--- src/rtl/virtual_ds2431_mem_cmd_sched_if.sv ---
// Bus bundle for the DS2431 memory-command scheduler: upstream command control,
// the shared byte-transfer port, and the per-sub-function trigger/mux lanes.
interface virtual_ds2431_mem_cmd_sched_if;
  // Transfer handshake: a requester raises transTrig for one cycle (direction in
  // nRxTx, byte in sentDat); the byte engine drops ByteTransDone while busy and
  // its rising edge marks completion, with receiveDat valid on that edge.
  logic        cmdStart;
  logic        endCmd;
  logic [7:0]  receiveDat;
  logic        ByteTransDone;
  logic        transTrig;
  logic        nRxTx;
  logic [7:0]  sentDat;
  logic [7:0]  TA1;
  logic [7:0]  TA2;
  logic [3:0]  subTrig;
  logic [3:0]  subTransTrig;
  logic [3:0]  subNRxTx;
  logic [31:0] subSentDat;
  logic [3:0]  subDone;
  logic [3:0]  subFailed;
  logic        subEndCmd;
  logic [2:0]  activeCmd;
  logic        memCmdDone;
  logic        memCmdFailed;

  modport master (
    input  cmdStart, endCmd, receiveDat, ByteTransDone,
    input  subTransTrig, subNRxTx, subSentDat, subDone, subFailed,
    output transTrig, nRxTx, sentDat, TA1, TA2, subTrig, subEndCmd,
    output activeCmd, memCmdDone, memCmdFailed
  );

  modport slave (
    output cmdStart, endCmd, receiveDat, ByteTransDone,
    output subTransTrig, subNRxTx, subSentDat, subDone, subFailed,
    input  transTrig, nRxTx, sentDat, TA1, TA2, subTrig, subEndCmd,
    input  activeCmd, memCmdDone, memCmdFailed
  );
endinterface

--- src/rtl/virtual_ds2431_mem_cmd_sched.sv ---
// Memory-function-layer scheduler for the virtual DS2431: receives command/TA bytes,
// launches the sub-function and muxes the byte port. Optional watchdog: MEM_CMD_WDT_EN.
module virtual_ds2431_mem_cmd_sched #(
  parameter int unsigned TIMEOUT_CYC = 100000,
  parameter int unsigned CNT_W       = 17
) (
  input  logic                                clk,
  input  logic                                nRst,
  virtual_ds2431_mem_cmd_sched_if.master      bus,
  output logic [2:0]                          dbg_state_o
);

  // Encoding is visible on dbg_state_o: 0 IDLE .. 5 RUN.
  typedef enum logic [2:0] {
    S_IDLE   = 3'd0,
    S_RX_CMD = 3'd1,
    S_RX_TA1 = 3'd2,
    S_RX_TA2 = 3'd3,
    S_LAUNCH = 3'd4,
    S_RUN    = 3'd5
  } state_e;

  state_e      state_q, state_d;
  logic        rx_trig_q, rx_trig_d;
  logic        btd_q;
  logic [1:0]  idx_q, idx_d;
  logic [7:0]  ta1_q, ta1_d;
  logic [7:0]  ta2_q, ta2_d;
  logic [2:0]  active_q, active_d;
  logic        done_q, done_d;
  logic        failed_q, failed_d;

  logic        btd_rise;
  logic        is_rx;
  logic        is_run;
  logic        sub_done;
  logic        sub_failed;
  logic        wdt_take;

  assign btd_rise   = bus.ByteTransDone & ~btd_q;
  assign is_rx      = (state_q == S_RX_CMD) || (state_q == S_RX_TA1) || (state_q == S_RX_TA2);
  assign is_run     = (state_q == S_RUN);
  assign sub_done   = bus.subDone[idx_q];
  assign sub_failed = bus.subFailed[idx_q];

`ifdef MEM_CMD_WDT_EN
  logic [CNT_W-1:0] wdt_cnt_q, wdt_cnt_d;
  logic             btd_edge;
  logic             wdt_fire;

  assign btd_edge = bus.ByteTransDone ^ btd_q;
  assign wdt_fire = (state_q != S_IDLE) && (wdt_cnt_q == CNT_W'(TIMEOUT_CYC - 1));
  // A sub-function that finishes on the expiry cycle wins over the watchdog.
  assign wdt_take = wdt_fire && !(is_run && (sub_done || sub_failed));

  always_comb begin
    wdt_cnt_d = wdt_cnt_q + CNT_W'(1);
    if ((state_q == S_IDLE) || bus.transTrig || btd_edge) begin
      wdt_cnt_d = '0;
    end
  end

  always_ff @(posedge clk) begin
    if (!nRst) begin
      wdt_cnt_q <= '0;
    end else begin
      wdt_cnt_q <= wdt_cnt_d;
    end
  end
`else
  logic unused_wdt_cfg;

  assign unused_wdt_cfg = ^(CNT_W'(TIMEOUT_CYC));
  assign wdt_take       = 1'b0;
`endif

  always_comb begin
    state_d   = state_q;
    rx_trig_d = 1'b0;
    idx_d     = idx_q;
    ta1_d     = ta1_q;
    ta2_d     = ta2_q;
    active_d  = active_q;
    done_d    = 1'b0;
    failed_d  = 1'b0;

    case (state_q)
      S_IDLE: begin
        if (bus.cmdStart) begin
          state_d   = S_RX_CMD;
          rx_trig_d = 1'b1;
        end
      end
      S_RX_CMD: begin
        if (btd_rise) begin
          case (bus.receiveDat)
            8'h0F: begin
              idx_d     = 2'd0;
              state_d   = S_RX_TA1;
              rx_trig_d = 1'b1;
            end
            8'hAA: begin
              idx_d   = 2'd1;
              state_d = S_LAUNCH;
            end
            8'h55: begin
              idx_d     = 2'd2;
              state_d   = S_RX_TA1;
              rx_trig_d = 1'b1;
            end
            8'hF0: begin
              idx_d     = 2'd3;
              state_d   = S_RX_TA1;
              rx_trig_d = 1'b1;
            end
            default: begin
              failed_d = 1'b1;
              state_d  = S_IDLE;
            end
          endcase
        end
      end
      S_RX_TA1: begin
        if (btd_rise) begin
          ta1_d     = bus.receiveDat;
          state_d   = S_RX_TA2;
          rx_trig_d = 1'b1;
        end
      end
      S_RX_TA2: begin
        if (btd_rise) begin
          ta2_d   = bus.receiveDat;
          state_d = S_LAUNCH;
        end
      end
      S_LAUNCH: begin
        active_d = 3'(idx_q) + 3'd1;
        state_d  = S_RUN;
      end
      S_RUN: begin
        if (sub_failed) begin
          failed_d = 1'b1;
          active_d = 3'd0;
          state_d  = S_IDLE;
        end else if (sub_done) begin
          done_d   = 1'b1;
          active_d = 3'd0;
          state_d  = S_IDLE;
        end
      end
      default: begin
        state_d  = S_IDLE;
        active_d = 3'd0;
      end
    endcase

    if (wdt_take) begin
      state_d   = S_IDLE;
      rx_trig_d = 1'b0;
      active_d  = 3'd0;
      done_d    = 1'b0;
      failed_d  = 1'b1;
    end

    // Bus reset overrides everything, silently; latched address bytes survive.
    if (bus.endCmd) begin
      state_d   = S_IDLE;
      rx_trig_d = 1'b0;
      active_d  = 3'd0;
      done_d    = 1'b0;
      failed_d  = 1'b0;
    end
  end

  always_ff @(posedge clk) begin
    if (!nRst) begin
      state_q   <= S_IDLE;
      rx_trig_q <= 1'b0;
      btd_q     <= 1'b1;
      idx_q     <= 2'd0;
      ta1_q     <= 8'h00;
      ta2_q     <= 8'h00;
      active_q  <= 3'd0;
      done_q    <= 1'b0;
      failed_q  <= 1'b0;
    end else begin
      state_q   <= state_d;
      rx_trig_q <= rx_trig_d;
      btd_q     <= bus.ByteTransDone;
      idx_q     <= idx_d;
      ta1_q     <= ta1_d;
      ta2_q     <= ta2_d;
      active_q  <= active_d;
      done_q    <= done_d;
      failed_q  <= failed_d;
    end
  end

  // Byte port: own receive requests in RX states, zero-latency pass-through in RUN.
  always_comb begin
    bus.transTrig = 1'b0;
    bus.nRxTx     = 1'b0;
    bus.sentDat   = 8'hFF;
    if (is_rx) begin
      bus.transTrig = rx_trig_q;
    end else if (is_run) begin
      bus.transTrig = bus.subTransTrig[idx_q];
      bus.nRxTx     = bus.subNRxTx[idx_q];
      bus.sentDat   = bus.subSentDat[8*idx_q +: 8];
    end
  end

  assign bus.subTrig      = (state_q == S_LAUNCH) ? (4'b0001 << idx_q) : 4'b0000;
  assign bus.subEndCmd    = bus.endCmd | wdt_take;
  assign bus.TA1          = ta1_q;
  assign bus.TA2          = ta2_q;
  assign bus.activeCmd    = active_q;
  assign bus.memCmdDone   = done_q;
  assign bus.memCmdFailed = failed_q;
  assign dbg_state_o      = state_q;

endmodule
--- src/flat_wrapper.sv ---
// flat-port wrapper written by rule: the top's interface ports become plain ports
module virtual_ds2431_mem_cmd_sched_flat 
#(
  parameter int unsigned TIMEOUT_CYC = 100000,
  parameter int unsigned CNT_W       = 17
)
  (clk, nRst, dbg_state_o, bus_cmdStart, bus_endCmd, bus_receiveDat, bus_ByteTransDone, bus_subTransTrig, bus_subNRxTx, bus_subSentDat, bus_subDone, bus_subFailed, bus_transTrig, bus_nRxTx, bus_sentDat, bus_TA1, bus_TA2, bus_subTrig, bus_subEndCmd, bus_activeCmd, bus_memCmdDone, bus_memCmdFailed);
  virtual_ds2431_mem_cmd_sched_if bus_i ();
  input  logic clk;
  input  logic nRst;
  output logic [2:0] dbg_state_o;
  input wire logic [$bits(bus_i.cmdStart)-1:0] bus_cmdStart;
  input wire logic [$bits(bus_i.endCmd)-1:0] bus_endCmd;
  input wire logic [$bits(bus_i.receiveDat)-1:0] bus_receiveDat;
  input wire logic [$bits(bus_i.ByteTransDone)-1:0] bus_ByteTransDone;
  input wire logic [$bits(bus_i.subTransTrig)-1:0] bus_subTransTrig;
  input wire logic [$bits(bus_i.subNRxTx)-1:0] bus_subNRxTx;
  input wire logic [$bits(bus_i.subSentDat)-1:0] bus_subSentDat;
  input wire logic [$bits(bus_i.subDone)-1:0] bus_subDone;
  input wire logic [$bits(bus_i.subFailed)-1:0] bus_subFailed;
  output wire logic [$bits(bus_i.transTrig)-1:0] bus_transTrig;
  output wire logic [$bits(bus_i.nRxTx)-1:0] bus_nRxTx;
  output wire logic [$bits(bus_i.sentDat)-1:0] bus_sentDat;
  output wire logic [$bits(bus_i.TA1)-1:0] bus_TA1;
  output wire logic [$bits(bus_i.TA2)-1:0] bus_TA2;
  output wire logic [$bits(bus_i.subTrig)-1:0] bus_subTrig;
  output wire logic [$bits(bus_i.subEndCmd)-1:0] bus_subEndCmd;
  output wire logic [$bits(bus_i.activeCmd)-1:0] bus_activeCmd;
  output wire logic [$bits(bus_i.memCmdDone)-1:0] bus_memCmdDone;
  output wire logic [$bits(bus_i.memCmdFailed)-1:0] bus_memCmdFailed;
  assign bus_i.cmdStart = bus_cmdStart;
  assign bus_i.endCmd = bus_endCmd;
  assign bus_i.receiveDat = bus_receiveDat;
  assign bus_i.ByteTransDone = bus_ByteTransDone;
  assign bus_i.subTransTrig = bus_subTransTrig;
  assign bus_i.subNRxTx = bus_subNRxTx;
  assign bus_i.subSentDat = bus_subSentDat;
  assign bus_i.subDone = bus_subDone;
  assign bus_i.subFailed = bus_subFailed;
  assign bus_transTrig = bus_i.transTrig;
  assign bus_nRxTx = bus_i.nRxTx;
  assign bus_sentDat = bus_i.sentDat;
  assign bus_TA1 = bus_i.TA1;
  assign bus_TA2 = bus_i.TA2;
  assign bus_subTrig = bus_i.subTrig;
  assign bus_subEndCmd = bus_i.subEndCmd;
  assign bus_activeCmd = bus_i.activeCmd;
  assign bus_memCmdDone = bus_i.memCmdDone;
  assign bus_memCmdFailed = bus_i.memCmdFailed;
  virtual_ds2431_mem_cmd_sched #(.TIMEOUT_CYC(TIMEOUT_CYC), .CNT_W(CNT_W)) u_core (.clk(clk), .nRst(nRst), .bus(bus_i), .dbg_state_o(dbg_state_o));
endmodule
--- config.mk ---
export PLATFORM = ihp-sg13g2
export DESIGN_NAME = virtual_ds2431_mem_cmd_sched_flat
export DESIGN_NICKNAME = d
export VERILOG_FILES = /design/src/rtl/virtual_ds2431_mem_cmd_sched_if.sv /design/src/rtl/virtual_ds2431_mem_cmd_sched.sv /design/src/flat_wrapper.sv
export SDC_FILE = /design/constraint.sdc
export NUM_CORES = 1
export LEC_CHECK = 0
export BUFFER_PORTS_ARGS = -buffer_cell sg13g2_buf_2
export CAP_MARGIN = 15
export CORE_ASPECT_RATIO = 0.7
export CORE_UTILIZATION = 48
export CTS_CLUSTER_DIAMETER = 60
export DETAILED_ROUTE_END_ITERATION = 7
export PLACE_DENSITY = 0.81
export SLEW_MARGIN = 20
export SYNTH_ARGS = -nofsm -noshare
export SYNTH_HDL_FRONTEND = slang
export SYNTH_SLANG_ARGS = --single-unit
--- constraint.sdc ---
create_clock -name clk -period 1.32 [get_ports clk]
set_input_delay 0.066 -clock clk [delete_from_list [all_inputs] [get_ports clk]]
set_output_delay 0.066 -clock clk [all_outputs]
set_load 0.05 [all_outputs]
# Yosys cells after proc, flatten, opt, wreduce, memory -nomap -nowiden
# Cells that the tools add are included.
# op_classes
n_addsub,1
magnitude_cmp,1
eq_ne,14
n_shift,2
n_mux,35
bitwise,5
n_reduce_logical,14
# ops
operator,count
variable part select 32 x 6 -> 8 bit,1
2-to-1 mux 3 bit,6
one-hot mux 3 bit (6 select lines),1
equality test 8 bit (second input constant),2
2-to-1 mux 1 bit,16
2-to-1 mux 8 bit,2
OR reduction 4 bit,3
one-hot mux 3 bit (3 select lines),1
binary-select mux 1 bit (select 2 bit),4
equality test 8 x 4 -> 1 bit (second input constant),1
equality test 8 x 7 -> 1 bit (second input constant),1
one-hot mux 2 bit (4 select lines),1
equality test 3 x 2 -> 1 bit (second input constant),2
equality test 3 bit (second input constant),2
!= test 2 x 1 -> 1 bit (second input constant),3
one-hot mux 3 bit (2 select lines),1
AND reduction 2 bit,3
AND reduction 5 bit,1
2-to-1 mux 4 bit,1
NOT 1 bit,4
nonzero test 4 bit,1
left shift 1 x 2 -> 4 bit (first input constant),1
adder 2 x 1 -> 3 bit (second input constant),1
equality test 3 x 1 -> 1 bit (second input constant),1
other kinds (11),12
# totals
reg_bits,28
inputBits,61
elab_cells,81

# Depth between registers and ports, before layout
# Gate-level depths: netlist of the first run.
# logic_depth
depth_word,5
ltp_mapped,6
ltp_nobuf,5

# Worst setup path before layout of the first run
# No wires, ideal clock.
# synth_path
kind,reg2out
startpoint,"reg u_core.state_q[2], in the netlist u_core.dbg_state_o[2]"
endpoint,out bus_subTrig[0]
arrival_ns,1.156
required_time_ns,1.254
path_slack_ns,0.098
stages_incl_launch_ff,5
cell_sequence,dfrbpq_1 > nor2b_1 > nor2b_1 > and2_1 > nor2b_1
# synth_between
elab_chain_cells,2
# synth_rtl
item,line,text
"start, declared",virtual_ds2431_mem_cmd_sched.sv:23,"state_e state_q, state_d;"
"start signal, assigned",virtual_ds2431_mem_cmd_sched.sv:187,state_q <= state_d;
equality test 3 bit,virtual_ds2431_mem_cmd_sched.sv:213,assign bus.subTrig = (state_q == S_LAUNCH) ? (4'b0001 << idx_q) : 4'b0000;
2-to-1 mux 4 bit,virtual_ds2431_mem_cmd_sched.sv:213,
"end, declared",flat_wrapper.sv:26,output wire logic [$bits(bus_i.subTrig)-1:0] bus_subTrig;
# No other way between the ends.

# Worst setup path in the final report of the first run
# layout_path
startpoint,reg u_core.idx_q[0]
endpoint,out bus_transTrig
# layout_between
elab_chain_cells,4
# layout_rtl
item,line,text
"start, declared",virtual_ds2431_mem_cmd_sched.sv:26,"logic [1:0] idx_q, idx_d;"
"start signal, assigned",virtual_ds2431_mem_cmd_sched.sv:190,idx_q <= idx_d;
binary-select mux 1 bit (select 2 bit),virtual_ds2431_mem_cmd_sched.sv:207,bus.transTrig = bus.subTransTrig[idx_q];
2-to-1 mux 1 bit (implied by the code),virtual_ds2431_mem_cmd_sched.sv:207,
2-to-1 mux 1 bit,virtual_ds2431_mem_cmd_sched.sv:206,end else if (is_run) begin
2-to-1 mux 1 bit,virtual_ds2431_mem_cmd_sched.sv:204,if (is_rx) begin
"end, declared",flat_wrapper.sv:21,output wire logic [$bits(bus_i.transTrig)-1:0] bus_transTrig;
# No other way between the ends. The select of a mux whose other input is x is not followed.

==> impl_metrics.yaml, run 1 <==
timing:
  finalSetupTns_ns: 0
  slew_violations: 0
  drv_fanout: 0
  finalHoldViolations: 0
  grt_setup_unrepaired: "false"
  fin_skew_ns: 0.00267
  worstMarginPinSlew_ns: 0.279
  final.min_clock_period_ns: 1.25
  fmax_mhz: 799
  slew_headroom: 0.889
  worst_hold_slack_ns: 0.0439
  setup_violations: 0
  fin_ws_ns: 0.0690
  timing.final.crit_share: 0.948
final_layout:
  area_growth_pct: 34.0
  fillCellCount: 357
  nNetsFinal: 391
  finalNonFillerCells: 328
  final_layout_size_suffix_gt1_frac: 0.341
  diodes: 0
critical_path:
  required_ns: 1.25
  critPathKind: "reg2out"
  end_kind: "primary output"
  r2r_start: "u_core.idx_q[0]"
  rr_worst_depth: 5
  crit_arrival_ns: 1.18
  reg2reg_to: "u_core.dbg_state_o[0]"
  slowest_stage: "dfrbpq_1"
  worstSetupStartpointType: "flop"
  slowest_delay_ns: 0.32
  crit_family: "flip-flops"
  r2r_setup_slack_ns: 0.15
  path_buf_inv: 2
  worstPathMaxFanout: 6
  path_cells: "mux4_1 -> a21o_1 -> a22oi_1 -> inv_1 -> buf_2"
clocking:
  clock_sinks: 28
  clkLatencyLatePin_ns: 0.20
  cts_tree: "built"
  cts_buffer_depth: 2
  htree_levels: 2
  cts_made_buffers: 5
  root_buffer: "buf_4"
  clk_pin_slew_worst_paths_ns: 0.05
floorplan:
  start_util: 0.495
  ios: 100
  tap_cells: 0
  core_area_um2: 6730
  dieHeight_um: 105
  die_area_um2: 14100
  die-width_um: 135
  row_count: 18
global_route:
  grt_pass1_vias: 1819
  grt_pass1_wl_um: 12100
  metal2_usage: 0.196
  grt_max_degree: 9
  use_metal3: 0.121
  busiest_layer: "Metal2"
  grt-ovfl-total: 0
  grt_use_total: 0.0768
  antenna_found_initial: 0
  grt_use_metal4: 0
placed_design:
  dp.final_hpwl_um: 7000
  pre_cts_ws_ns: 0.167
  gp_congestion: 0.501
  placed_cells: 323
  io_buffers: 99
pwr:
  switching_share: 0.151
  clkPwrFrac: 0.194
  ir_drop_v: 0.00196
  p_comb_frac: 0.091
  seqPwrFrac: 0.714
  p_total_mw: 1.61
  power_density_nw_per_um2: 360
  internal_power_mw: 1.36
  leakage_nw: 165
  p_sw_uw: 242
drt:
  dr.pass1.iters: 4
  dr_total_vias: 1735
  drc: 0
  ant_nets: 0
  drt-initial-drc-count: 102
  drt-total-wl_um: 8030
  wl_per_cell_um: 24.5
  viasPerCell: 5.29
yosys:
  yosysUniqueCellTypes: 29
  yosysWarnings: 1
  synth.cell_area_um2: 3330
  netlist_top_cells_area: "dfrbpq_1 41%, mux4_1 14%, a21oi_1 5.5%, nand2_1 4.6%, mux2_1 4.4%"
  yosysSeqAreaShare: 0.412
  synth.top_cell.area_share: 0.412
  syn-mean-instance-area_um2: 17.3
  syn_inst: 192
  yosys.area.top_type: "dfrbpq_1"
  ys_ff_latch: 28
flow_run:
  max-cap-violations: 0
worst_hold_path:
  worstHoldEndpoint: "u_core.bus.TA1[1]"
  min_path_cells: 3
  min_path_type: "in2reg"
  min_from: "bus_receiveDat[1]"
run_status:
  status: "completed"
[area by class of cell]
type	instances	area, um2	share of cell area
Timing Repair Buffer	117	1040	0.232
Clock buffer	5	72.6	0.0163
Sequential cell	28	1370	0.308
Inverter	8	43.5	0.00977
Tie cell	28	203	0.0456
Multi-Input combinational cell	142	1730	0.388
[kinds of logic (layout without fill, tap and decap cells)]
kind of cell / count (synthesis) / in the layout / share of synthesized area
other: 1 / 28 / 0.00218
DFF: 28 / 28 / 0.412
xor gates and xnor gates: 1 / 1 / 0.00436
and+or+nand+nor: 87 / 87 / 0.237
buffers and inverters: 21 / 130 / 0.0671
muxes: 20 / 20 / 0.181
AOI/OAI and AO/OA: 34 / 34 / 0.0965
[layout by cell type, fill, tap and decap left out, types with 9 or more instances in the layout]
master | netlist | final
tiehi | 1 | 28
o21ai_1 | 9 | 9
a21oi_1 | 20 | 20
dfrbpq_1 | 28 | 27
buf_2 | 4 | 103
nor2b_1 | 12 | 11
nand2b_1 | 15 | 15
buf_1 | 5 | 14
mux4_1 | 12 | 12
and2_1 | 10 | 10
nand2_1 | 21 | 21
[Yosys cell counts, drive strengths merged]
cell type and n:
dfrbpq 28, or3 2, o21ai 9, mux2 8, or2 8, mux4 12
and2 10, xor2 1, nand2 21, tiehi 1, inv 8, nand3b 1
or4 1, buf 13, nor4 1, a21oi 20, nand2b 15, nor2b 13
nand4 5, a21o 2, a22oi 3, and3 2, nor3 1, nor2 7
[stage by stage]
stage                     utilization  area (um2)
after floorplan                     -        3520
after global placement          0.650        4380
after detailed placement        0.650        4380
after CTS                       0.661        4450
after global routing            0.663        4460
final                           0.663        4460
[worst max path at each step]
stage / cells past startpoint / startpoint / end
2_1_floorplan: 4 / u_core.dbg_state_o[2] / bus_subTrig[0]
6_report: 5 / u_core.idx_q[0] / bus_transTrig
3_5_place_dp: 5 / u_core.idx_q[0] / u_core.dbg_state_o[0]
5_1_grt: 5 / u_core.idx_q[0] / bus_transTrig
3_3_place_gp: 5 / u_core.idx_q[0] / u_core.dbg_state_o[0]
4_1_cts: 5 / u_core.dbg_state_o[2] / bus_subTrig[0]
[worst register-to-register path, stage delays in order, from the launching register on]
cell and delay, ns:
dfrbpq_1 0.32, mux4_1 0.30, or3_1 0.19, o21ai_1 0.08, nand2_1 0.09, a21oi_1 0.07
[per-layer routing]
| metal | up-vias | routed length [um] | part of all wire |
|---|---|---|---|
| Metal1 | 948 | - | - |
| Metal2 | 777 | 4390 | 0.55 |
| Metal3 | 10 | 3600 | 0.45 |
| Metal4 | 0 | 35 | 0.0044 |
| Metal5 | - | 0 | 0 |
[flip-flops by register name (all words and copies together) (netlist names)]
signal / count
u_core.bus.TA2: 8
u_core.bus.memCmdDone: 1
u_core.bus.memCmdFailed: 1
u_core.btd_q: 1
u_core.idx_q: 2
u_core.rx_trig_q: 1
u_core.dbg_state_o: 3
u_core.bus.activeCmd: 3
u_core.bus.TA1: 8
[repair_timing]
item	CTS	global route
endpoints found under the setup margin	0	12
gates resized for setup	0	4
hold buffers	0	0
setup buffers	0	0
[power by group through the flow]
stage	sequential, mW	combinational (mW)	clock [mW]
finish	1.15	0.147	0.312
CTS	1.15	0.144	0.325
floorplan	1.17	0.0643	0
detailed placement	1.16	0.144	0
global placement	1.16	0.139	0
global route	1.15	0.159	0.354
Power figures use the tool's default switching activity.
==> run 2: changes to the inputs <==
--- a/config.mk
+++ b/config.mk
@@ -14,3 +14,2 @@
 export PLACE_DENSITY = 0.81
-export SLEW_MARGIN = 20
 export SYNTH_ARGS = -nofsm -noshare
==> constraint.sdc (replaced) <==
create_clock -name clk -period 1.32 [get_ports clk]
set_input_delay 0.264 -clock clk [delete_from_list [all_inputs] [get_ports clk]]
set_output_delay 0.264 -clock clk [all_outputs]
set_load 0.05 [all_outputs]
==> impl_metrics.yaml, run 2 (synthesis gave the netlist of run 1 again) <==
timing:
  timing.final.crit_share: 0.976
  finalSetupTns_ns: 0
  worstMarginPinSlew_ns: 0.259
  slew_violations: 0
  drv_fanout: 0
  slew_headroom: 0.897
  final.min_clock_period_ns: 1.29
  fin_ws_ns: 0.0319
  setup_violations: 0
  fmax_mhz: 776
  worst_hold_slack_ns: 0.251
  grt_setup_unrepaired: "true"
  finalHoldViolations: 0
  fin_skew_ns: 0.00405
floorplan:
  tap_cells: 0
  die_area_um2: 14100
  core_area_um2: 6730
  dieHeight_um: 105
  ios: 100
  start_util: 0.495
  die-width_um: 135
  row_count: 18
critical_path:
  worstSetupStartpointType: "flop"
  path_cells: "buf_8 -> buf_16 -> mux4_1 -> or2_1 -> buf_8"
  rr_worst_depth: 7
  end_kind: "primary output"
  slowest_stage: "dfrbpq_2"
  reg2reg_to: "u_core.dbg_state_o[0]"
  critPathKind: "reg2out"
  r2r_start: "u_core.idx_q[0]"
  crit_family: "buffers and inverters"
  crit_top_cell: "buf_8"
  required_ns: 1.06
  crit_arrival_ns: 1.02
  worstPathMaxFanout: 8
  slowest_delay_ns: 0.22
  path_buf_inv: 3
  r2r_setup_slack_ns: 0.09
placed_design:
  gp_congestion: 0.500
  place_area_um2: 4430
  pre_cts_ws_ns: -0.217
  placed_cells: 328
  dp.final_hpwl_um: 6910
  io_buffers: 99
drt:
  dr.pass1.iters: 4
  ant_nets: 0
  top_layer: "Metal4"
  dr_wl_metal4_um: 120
  drt-total-wl_um: 8410
  wl_metal2_um: 4530
  drt-initial-drc-count: 95
  wl_per_cell_um: 24.6
  dr_wl_metal3_um: 3760
  viasPerCell: 5.20
  drc: 0
  dr_total_vias: 1780
final_layout:
  nNetsFinal: 405
  finalNonFillerCells: 342
  diodes: 0
  final_area_um2: 4730
  post-route-util: 0.703
  final_layout_size_suffix_gt1_frac: 0.354
  final_common_cell: "buf_2"
  area_growth_pct: 42.1
  layout_common_cells: "93 x buf_2, 28 x tiehi, 25 x buf_1, 25 x dfrbpq_1, 21 x nand2_1"
clocking:
  clock_sinks: 28
  clkLatencyLatePin_ns: 0.19
  root_buffer: "buf_4"
  cts_hold_buf: 0
  cts_tree: "built"
  htree_levels: 2
  cts_buffer_depth: 2
  cts_made_buffers: 5
  clk_pin_slew_worst_paths_ns: 0.05
global_route:
  grt_max_degree: 9
  grt-ovfl-total: 0
  grt_pass1_wl_um: 12100
  grt_use_total: 0.0773
  antenna_found_initial: 0
  grt_pass1_vias: 1788
pwr:
  ir_drop_v: 0.00316
  power_density_nw_per_um2: 340
  p_total_mw: 1.61
  leakage_nw: 159
worst_hold_path:
  min_from: "bus_ByteTransDone"
  min_path_type: "in2reg"
  worstHoldEndpoint: "u_core.btd_q"
  min_path_cells: 2
flow_run:
  max-cap-violations: 0
run_status:
  status: "completed"
==> run 2: worst max path at each step <==
stage                     slack, ns  depth (start not counted)                  start                 to
after global routing          -0.02                          5  u_core.dbg_state_o[2]     bus_subTrig[0]
after floorplan                0.03                          4  u_core.dbg_state_o[2]     bus_subTrig[0]
after global placement         0.14                          6      bus_ByteTransDone  u_core.bus.TA2[0]
after CTS                      0.01                          5  u_core.dbg_state_o[2]     bus_subTrig[0]
after detailed placement      -0.22                          5        u_core.idx_q[1]     bus_sentDat[1]
final                          0.03                          5        u_core.idx_q[1]     bus_sentDat[1]
==> run 2: layout make-up <==
cell class | count | area, um2
clock buffers | 5 | 72.6
tie cells | 28 | 203
flip-flops and latches | 28 | 1380
inverters | 8 | 43.5
repair buffers | 131 | 1290
multi-input cells | 142 | 1740
fillers | 320 | 2000
==> run 2: layer usage <==
metal / vias to the layer above / track usage
Metal1: 973 / -
Metal2: 770 / 0.191
Metal3: 37 / 0.126
Metal4: 0 / 0
Metal5: - / 0
==> run 2: where the power goes <==
group / switching (mW) / total [mW] / internal [mW]
combinational: 0.0684 / 0.149 / 0.0803
sequential: 0.00219 / 1.15 / 1.15
clock: 0.170 / 0.310 / 0.140
total: 0.240 / 1.61 / 1.37
==> run 2: what timing repair did <==
action | in CTS | in global routing
resized for setup | 16 | 14
setup endpoints to repair | 19 | 14
setup buffers | 6 | 3
cloned | 0 | 0
pin swaps | 1 | 2
